## config.mk

```make
export PLATFORM = asap7
export DESIGN_NAME = mem_arbiter_rr
export DESIGN_NICKNAME = d
export VERILOG_FILES = /design/src/rtl/mem_arbiter_rr.sv
export SDC_FILE = /design/constraint.sdc
export NUM_CORES = 1
export LEC_CHECK = 0
export CAP_MARGIN = 0
export CORE_AREA = 1 1 17.2 17.4
export CORNER = TC
export CTS_CLUSTER_DIAMETER = 8
export DETAILED_ROUTE_END_ITERATION = 7
export DIE_AREA = 0 0 18.2 18.4
export DONT_BUFFER_PORTS = 1
export PLACE_DENSITY = 0.6
export SYNTH_ARGS = -nofsm -noshare
export SYNTH_HDL_FRONTEND = slang
export SYNTH_SLANG_ARGS = --single-unit
```

## constraint.sdc

```tcl
# times in ps, capacitances in fF
create_clock -name clk -period 479 [get_ports clk]
set_clock_uncertainty 10 [all_clocks]
set_input_delay 23.95 -clock clk [delete_from_list [all_inputs] [get_ports clk]]
set_output_delay 23.95 -clock clk [all_outputs]
set_load 2 [all_outputs]
```

## src/rtl/mem_arbiter_rr.sv

```systemverilog
// mem_arbiter_rr: registered N-master arbiter in front of one shared memory port.
// Each transaction is latched into mem_* registers, held while memory is busy,
// and completes with a one-cycle done pulse plus registered read data.
// Build option: define MEM_ARB_FIXED_PRIO_EN for fixed priority (master 0
// highest, no round-robin pointer); left undefined, arbitration is round-robin.
`default_nettype none

module mem_arbiter_rr #(
    parameter int NUM_MASTERS = 2,
    parameter int ADDR_W      = 64,
    parameter int DATA_W      = 64
) (
    input  logic                          clk,
    input  logic                          rst,
    input  logic [NUM_MASTERS-1:0]        req,
    input  logic [NUM_MASTERS*ADDR_W-1:0] addr,
    input  logic [NUM_MASTERS-1:0]        write,
    input  logic [NUM_MASTERS*DATA_W-1:0] wdata,
    output logic [NUM_MASTERS-1:0]        stall,
    output logic [NUM_MASTERS-1:0]        done,
    output logic [DATA_W-1:0]             rdata,
    output logic                          mem_valid,
    output logic [ADDR_W-1:0]             mem_addr,
    output logic                          mem_write,
    output logic [DATA_W-1:0]             mem_wdata,
    input  logic                          mem_ready,
    input  logic [DATA_W-1:0]             mem_rdata
);

    localparam int IDX_W = (NUM_MASTERS > 1) ? $clog2(NUM_MASTERS) : 1;

    typedef enum logic {
        IDLE = 1'b0,
        BUSY = 1'b1
    } state_t;

    state_t                  state_q, state_d;
    logic [NUM_MASTERS-1:0]  grant_q, grant_d;
    logic                    mem_valid_q, mem_valid_d;
    logic [ADDR_W-1:0]       mem_addr_q, mem_addr_d;
    logic                    mem_write_q, mem_write_d;
    logic [DATA_W-1:0]       mem_wdata_q, mem_wdata_d;
    logic [NUM_MASTERS-1:0]  done_q, done_d;
    logic [DATA_W-1:0]       rdata_q, rdata_d;

    logic                    arb_found;
    logic [IDX_W-1:0]        arb_idx;

`ifdef MEM_ARB_FIXED_PRIO_EN
    // Fixed priority: scan from the top so the lowest requesting index is left last.
    always_comb begin
        arb_found = 1'b0;
        arb_idx   = '0;
        for (int k = NUM_MASTERS - 1; k >= 0; k--) begin
            if (req[k]) begin
                arb_found = 1'b1;
                arb_idx   = k[IDX_W-1:0];
            end
        end
    end
`else
    logic [IDX_W-1:0]        rr_ptr_q, rr_ptr_d;
    logic [IDX_W-1:0]        win_idx_q, win_idx_d;
    logic [IDX_W:0]          rr_sum;
    logic [IDX_W-1:0]        rr_cand;

    // Round-robin: walk rr_ptr, rr_ptr+1, ... (mod N); first requester found wins.
    always_comb begin
        arb_found = 1'b0;
        arb_idx   = '0;
        rr_sum    = '0;
        rr_cand   = '0;
        for (int k = 0; k < NUM_MASTERS; k++) begin
            // rr_ptr < N and k < N, so a single conditional subtract wraps it.
            rr_sum = {1'b0, rr_ptr_q} + (IDX_W+1)'(k);
            if (rr_sum >= (IDX_W+1)'(NUM_MASTERS)) begin
                rr_sum = rr_sum - (IDX_W+1)'(NUM_MASTERS);
            end
            rr_cand = rr_sum[IDX_W-1:0];
            if (!arb_found && req[rr_cand]) begin
                arb_found = 1'b1;
                arb_idx   = rr_cand;
            end
        end
    end
`endif

    // Next-state and registered-output logic for the IDLE/BUSY handshake.
    always_comb begin
        state_d     = state_q;
        grant_d     = grant_q;
        mem_valid_d = mem_valid_q;
        mem_addr_d  = mem_addr_q;
        mem_write_d = mem_write_q;
        mem_wdata_d = mem_wdata_q;
        done_d      = '0;
        rdata_d     = rdata_q;
`ifndef MEM_ARB_FIXED_PRIO_EN
        rr_ptr_d    = rr_ptr_q;
        win_idx_d   = win_idx_q;
`endif
        case (state_q)
            IDLE: begin
                if (arb_found) begin
                    grant_d          = '0;
                    grant_d[arb_idx] = 1'b1;
                    mem_valid_d      = 1'b1;
                    mem_addr_d       = addr[int'(arb_idx)*ADDR_W +: ADDR_W];
                    mem_write_d      = write[arb_idx];
                    mem_wdata_d      = wdata[int'(arb_idx)*DATA_W +: DATA_W];
`ifndef MEM_ARB_FIXED_PRIO_EN
                    win_idx_d        = arb_idx;
`endif
                    state_d          = BUSY;
                end
            end
            BUSY: begin
                // mem_* stay frozen until memory signals completion.
                if (mem_ready) begin
                    rdata_d     = mem_rdata;
                    done_d      = grant_q;
                    mem_valid_d = 1'b0;
`ifndef MEM_ARB_FIXED_PRIO_EN
                    rr_ptr_d    = (win_idx_q == IDX_W'(NUM_MASTERS - 1)) ? '0
                                                                        : win_idx_q + 1'b1;
`endif
                    state_d     = IDLE;
                end
            end
            default: state_d = IDLE;
        endcase
    end

    // State and output registers; reset abandons any transaction in flight.
    always_ff @(posedge clk) begin
        if (rst) begin
            state_q     <= IDLE;
            grant_q     <= '0;
            mem_valid_q <= 1'b0;
            mem_addr_q  <= '0;
            mem_write_q <= 1'b0;
            mem_wdata_q <= '0;
            done_q      <= '0;
            rdata_q     <= '0;
`ifndef MEM_ARB_FIXED_PRIO_EN
            rr_ptr_q    <= '0;
            win_idx_q   <= '0;
`endif
        end else begin
            state_q     <= state_d;
            grant_q     <= grant_d;
            mem_valid_q <= mem_valid_d;
            mem_addr_q  <= mem_addr_d;
            mem_write_q <= mem_write_d;
            mem_wdata_q <= mem_wdata_d;
            done_q      <= done_d;
            rdata_q     <= rdata_d;
`ifndef MEM_ARB_FIXED_PRIO_EN
            rr_ptr_q    <= rr_ptr_d;
            win_idx_q   <= win_idx_d;
`endif
        end
    end

    // A master is released in exactly the cycle its done pulse is visible.
    generate
        for (genvar gi = 0; gi < NUM_MASTERS; gi++) begin : g_stall
            assign stall[gi] = req[gi] & ~done_q[gi];
        end
    endgenerate

    assign done      = done_q;
    assign rdata     = rdata_q;
    assign mem_valid = mem_valid_q;
    assign mem_addr  = mem_addr_q;
    assign mem_write = mem_write_q;
    assign mem_wdata = mem_wdata_q;

endmodule

`default_nettype wire

```

==> flow_summary.yaml, run 1 <==
outcome:
  status: "finished, violations left"
  violations: "hold timing"
cells_and_area:
  drive_gt1_share_pct: 45.86
  final_net_count: 1400
  fin_area_um2: 141.0
  antennaDiodeCount: 0
  multi_input_area_um2: 36.48
  syn2layout_area_growth_pct: 29.70
  regArea_um2: 58.32
  layout_commonest_cell: "BUFx2"
  layout_common_cells: "BUFx2 (372), INVx1 (201), DFFHQNx1 (200), AO222x2 (72), AO22x1 (65)"
  fillers: 1112
worst_setup_path:
  cp-start-kind: "flip-flop"
  critPathMaxFanout: 50
  worstPathRequired_ps: 541
  cp_slowest_cell: "DFFHQNx1"
  critPathBufInv: 2
  end_kind: "flip-flop"
  critPathTopFamily: "compound AO/OA/AOI/OAI gates"
  arrival_ps: 408
  worstPathCellList: "AND2x4, OA211x2, BUFx3, AO221x1, BUFx2"
  crit_start: "state_q"
  max_stage_delay_ps: 73
  path_class: "reg2reg"
  reg2reg_from: "state_q"
sta:
  final.min_clock_period_ps: 346.2
  fin_crit_sh_pct: 72.27
  timing.hold.ws_ps: -65.77
  tns_ps: 0
  slew_viol_final: 0
  hold_viol: 200
  fmax_ghz: 2.889
  max_slew_margin_pct: 51.08
  setup_viol: 0
  tightest_slew_ps: 156.6
  rsz0062_at_grt: "no"
logic_synthesis:
  netlist_area_um2: 108.7
  synth.net_count: 1062
  synth-seq-cells: 200
  synth_cell_types: 20
  yosysWarnings: 1
  synth-seq-area-share_pct: 53.65
  synthCells: 735
  syn_avg_cell_area_um2: 0.1479
cts:
  cts_tree: "done"
  cts.clk_slew.worst_paths_ps: 19
  ctsLongestPathBuffers: 2
  htree_levels: 4
  cts_sinks: 200
  postCtsSetupRepairBufs: 0
  cts_buffers: 17
  cts.repair.resized: 0
  cts_root_buf: "BUFx4"
  ctsHoldBuffers: 168
  insertion_delay_ps: 86
drt:
  wl_um: 3401
  antenna_left: 0
  drt-initial-drc-count: 362
  num_vias: 9217
  routedWlPerCell_um: 2.820
  drc: 0
  vias_per_cell: 7.643
  first_pass_iters: 4
hold_path:
  min_from: "wdata[61]"
  hold_path_class: "in2reg"
grt:
  overflow: 0
  grt_pass1_vias: 7608
  grt_start_max_net_pins: 80
  grt.total_usage_pct: 10.63
  grt_pass1_wl_um: 4436
die:
  dieWidth_um: 18.20
  initial_core_util_pct: 41.56
  die_area_um2: 334.9
  floorplan.rows: 60
  coreArea_um2: 261.6
  die_h_um: 18.40
  io-pin-count: 525
flow_run:
  maxCapViolations: 0
place:
  numPortBuffers: 0
  dpl.hpwl_um: 2311
  gp_congestion: 0.5893
  place_area_um2: 108.1
pwr:
  p_per_area_nw_per_um2: 7914
  peakVddDrop_mv: 2.844
  leakage_nw: 123.0
[area by class of cell]
| type | count | area share (%) |
|---|---|---|
| tap | 120 | 2.482 |
| timing repair buffer | 380 | 19.83 |
| sequential | 200 | 41.36 |
| inverter | 202 | 6.277 |
| multi-input combinational | 272 | 25.87 |
| clock buffer | 19 | 2.492 |
| clock inverter | 13 | 1.675 |
[per-stage QoR]
step,hold WS [ps],power (W),util [%],instances,setup WS [ps]
final,-65.77,0.001116,53.90,1206,132.8
after global routing,-68.69,0.001141,53.90,1206,118.5
after CTS,-67.05,0.001081,48.27,1004,142.2
after detailed placement,23.40,0.0006974,41.34,804,158.2
after global placement,23.20,0.0006961,41.34,804,167.3
after floorplan,23.07,0.0006876,-,735,240.1
[cells in the mapped netlist]
cell type | number | share of area, %
AO222x2 | 72 | 12
AND2x2 | 9 | 0.72
NAND2x1 | 2 | 0.16
DFFHQNx1 | 200 | 54
AO32x1 | 1 | 0.11
OAI21x1 | 1 | 0.11
INVx2 | 1 | 0.054
OA21x2 | 2 | 0.19
AO22x1 | 65 | 7.8
AND3x1 | 58 | 4.7
AND4x1 | 1 | 0.094
BUFx3 | 7 | 0.56
INVx1 | 201 | 8.1
OA211x2 | 1 | 0.11
BUFx2 | 47 | 3.2
BUFx6f | 7 | 0.94
AO221x1 | 57 | 7.6
AND2x4 | 1 | 0.13
AOI21x1 | 1 | 0.11
OR3x1 | 1 | 0.080
[kinds of logic after synthesis]
kind of cell           Yosys count  synth area share [%]
buffers and inverters          263                 12.80
DFF                            200                 53.65
AOI/OAI and AO/OA              200                 27.70
and+or+nand+nor                 72                 5.861
[power by group]
part	switching, W	internal, W
Sequential	0.0000111	0.000544
Combinational	0.0000975	0.0000886
Clock	0.000203	0.000171
Total	0.000312	0.000804
[state kept, by name, summed over array words and instances, names as in the netlist]
signal and flops:
grant_q 2, rdata 64, mem_wdata 64, mem_valid 1
mem_addr 64, done 2, state_q 1, rr_ptr_q 1
mem_write 1
[final timing paths]
path	endpoint	slack [ps]	depth (start not counted)
setup / recovery	mem_addr[4]	133	5
hold / removal	mem_wdata[61]	-66	1
setup reg to reg	mem_addr[4]	133	5
hold reg to reg	done[0]	49	2
[metal layers]
layer  vias up  share of wire, %  routed length (um)  global-route usage, %
M7           -                 0                   0                      0
M6           0                 0                   0                      0
M5           6               9.9                 337                  7.017
M4         316                20                 683                  8.047
M3        1118                42                1431                  18.39
M2        4489                28                 948                  19.93
M1        3288                 -                   -                      -
Power figures use the tool's default switching activity.
==> run 2: changes to the inputs <==
==> constraint.sdc (replaced) <==
# times in ps, capacitances in fF
create_clock -name clk -period 360 [get_ports clk]
set_clock_uncertainty 10 [all_clocks]
set_input_delay 18 -clock clk [delete_from_list [all_inputs] [get_ports clk]]
set_output_delay 18 -clock clk [all_outputs]
set_load 2 [all_outputs]
==> run 2 against run 1 <==
The run still ends with hold timing unresolved. Final cell count increased by 0.17%. Register-to-register slack got worse by 99 ps. Utilization increased by 0.072 points. Sequential share of layout area decreased by 0.055 points. Fmax increased by 6.1%. Routed wire length decreased by 0.29%. Count of clock-buffer cells in the layout unchanged. Critical path type unchanged. Largest cell class unchanged.
==> flow_summary.yaml, run 2 (synthesis gave the netlist of run 1 again) <==
sta:
  final.min_clock_period_ps: 326.4
  rsz0062_at_grt: "no"
  hold_viol: 196
  fin_crit_sh_pct: 90.66
  timing.hold.ws_ps: -67.55
  setup_viol: 0
  max_slew_margin_pct: 36.21
  tightest_slew_ps: 204.1
  tns_ps: 0
  fmax_ghz: 3.064
  slew_viol_final: 0
  layout_setup_ws_ps: 33.62
die:
  dieWidth_um: 18.20
  coreArea_um2: 261.6
  die_h_um: 18.40
  initial_core_util_pct: 41.56
  floorplan.rows: 60
  die_area_um2: 334.9
  io-pin-count: 525
cells_and_area:
  fin_area_um2: 141.2
  drive_gt1_share_pct: 45.96
  regArea_um2: 58.32
  fin_cells: 1208
  layout_common_cells: "BUFx2 (372), INVx1 (201), DFFHQNx1 (200), AO222x2 (72), AO22x1 (65)"
  multi_input_area_um2: 36.48
  fillers: 1102
  final_net_count: 1404
  layout_commonest_cell: "BUFx2"
  antennaDiodeCount: 0
  syn2layout_area_growth_pct: 29.87
drt:
  routedWlPerCell_um: 2.807
  vias_per_cell: 7.542
  drc: 0
  drt-initial-drc-count: 466
  m4WireLength_um: 710
  first_pass_iters: 5
  num_vias: 9111
  drt-m2-wl_um: 902
  wl_um: 3391
  antenna_left: 0
  dr_wl_m3_um: 1458
pwr:
  p_per_area_nw_per_um2: 10600
  leakage_nw: 123.2
  peakVddDrop_mv: 3.714
cts:
  ctsLongestPathBuffers: 2
  cts_tree: "done"
  insertion_delay_ps: 91
  cts_sinks: 200
  cts_buffers: 17
  htree_levels: 4
  cts.repair.resized: 0
  cts_root_buf: "BUFx4"
  cts.clk_slew.worst_paths_ps: 20
place:
  numPortBuffers: 0
  place_area_um2: 108.4
  dpl.hpwl_um: 2270
  gp_congestion: 0.5946
  pre_cts_ws_ps: 86.01
  placed_cells: 806
grt:
  overflow: 0
  grt.total_usage_pct: 10.50
  grt_pass1_wl_um: 4411
  grt_pass1_vias: 7703
  grt_start_max_net_pins: 80
outcome:
  violations: "hold timing"
  status: "finished, violations left"
worst_setup_path:
  cp-start-kind: "flip-flop"
  path_class: "reg2reg"
  arrival_ps: 402
  end_kind: "flip-flop"
  critPathMaxFanout: 50
  worstPathRequired_ps: 436
flow_run:
  maxCapViolations: 0
hold_path:
  hold_path_class: "in2reg"
run 2: changes by cell type in the layout (fill, tap and decap cells not counted):
cell and change:
CKINVDCx5p33 -1, CKINVDCx8 -1, INVx8 -1, BUFx4f +1
BUFx24 +1, INVx3 -1, INVx5 +2, BUFx6f +2
run 2: path summary, 6_finish.rpt:
check | cells after the start | slack, ps | endpoint | start
worst max register to register | 7 | 34 | mem_addr[13] | state_q
worst min-delay path | 1 | -68 | mem_addr[5] | addr[69]
worst min register to register | 1 | 53 | rr_ptr_q | grant_q[1]
worst max-delay path | 7 | 34 | mem_addr[13] | state_q
run 2: final cells by class:
cell class | count | share of cell area (%)
clock buffer | 19 | 2.778
clock inverter | 11 | 1.208
inverter | 202 | 6.269
multi-input combinational | 272 | 25.84
sequential | 200 | 41.31
tap | 120 | 2.479
timing repair buffer | 384 | 20.12
run 2: power breakdown:
part | leakage (nW) | switching, W | internal [W] | total [W]
clock network | 7.56 | 0.000260 | 0.000249 | 0.000509
logic | 70.8 | 0.000130 | 0.000117 | 0.000247
registers | 44.8 | 0.0000146 | 0.000725 | 0.000740
run 2: through the flow:
stage,total power [W],util [%],hold slack (ps)
finish,0.001496,53.97,-67.55
global route,0.001532,53.97,-74.92
CTS,0.001453,48.29,-73.03
detailed placement,0.0009296,41.45,17.44
global placement,0.0009280,41.45,17.19
floorplan,0.0009149,-,17.12
run 2: what timing repair did:
item | CTS | global route
hold buffers | 168 | 204
setup buffers | 0 | 0
endpoints found under the hold margin | 200 | 200
run 2: routing by layer:
| layer | global-route usage [%] | part of all wire [%] |
|---|---|---|
| M5 | 6.491 | 9.4 |
| M3 | 18.39 | 43 |
| M7 | 0 | 0 |
| M2 | 19.45 | 27 |
| M4 | 8.296 | 21 |
| M6 | 0 | 0 |
run 2: worst max-delay path: stages, from the launching register on:
cell and delay (ps):
DFFHQNx1 71, AND2x4 31, OA211x2 39, BUFx3 50, AO221x1 48, BUFx2 21
BUFx2 19, BUFx2 19
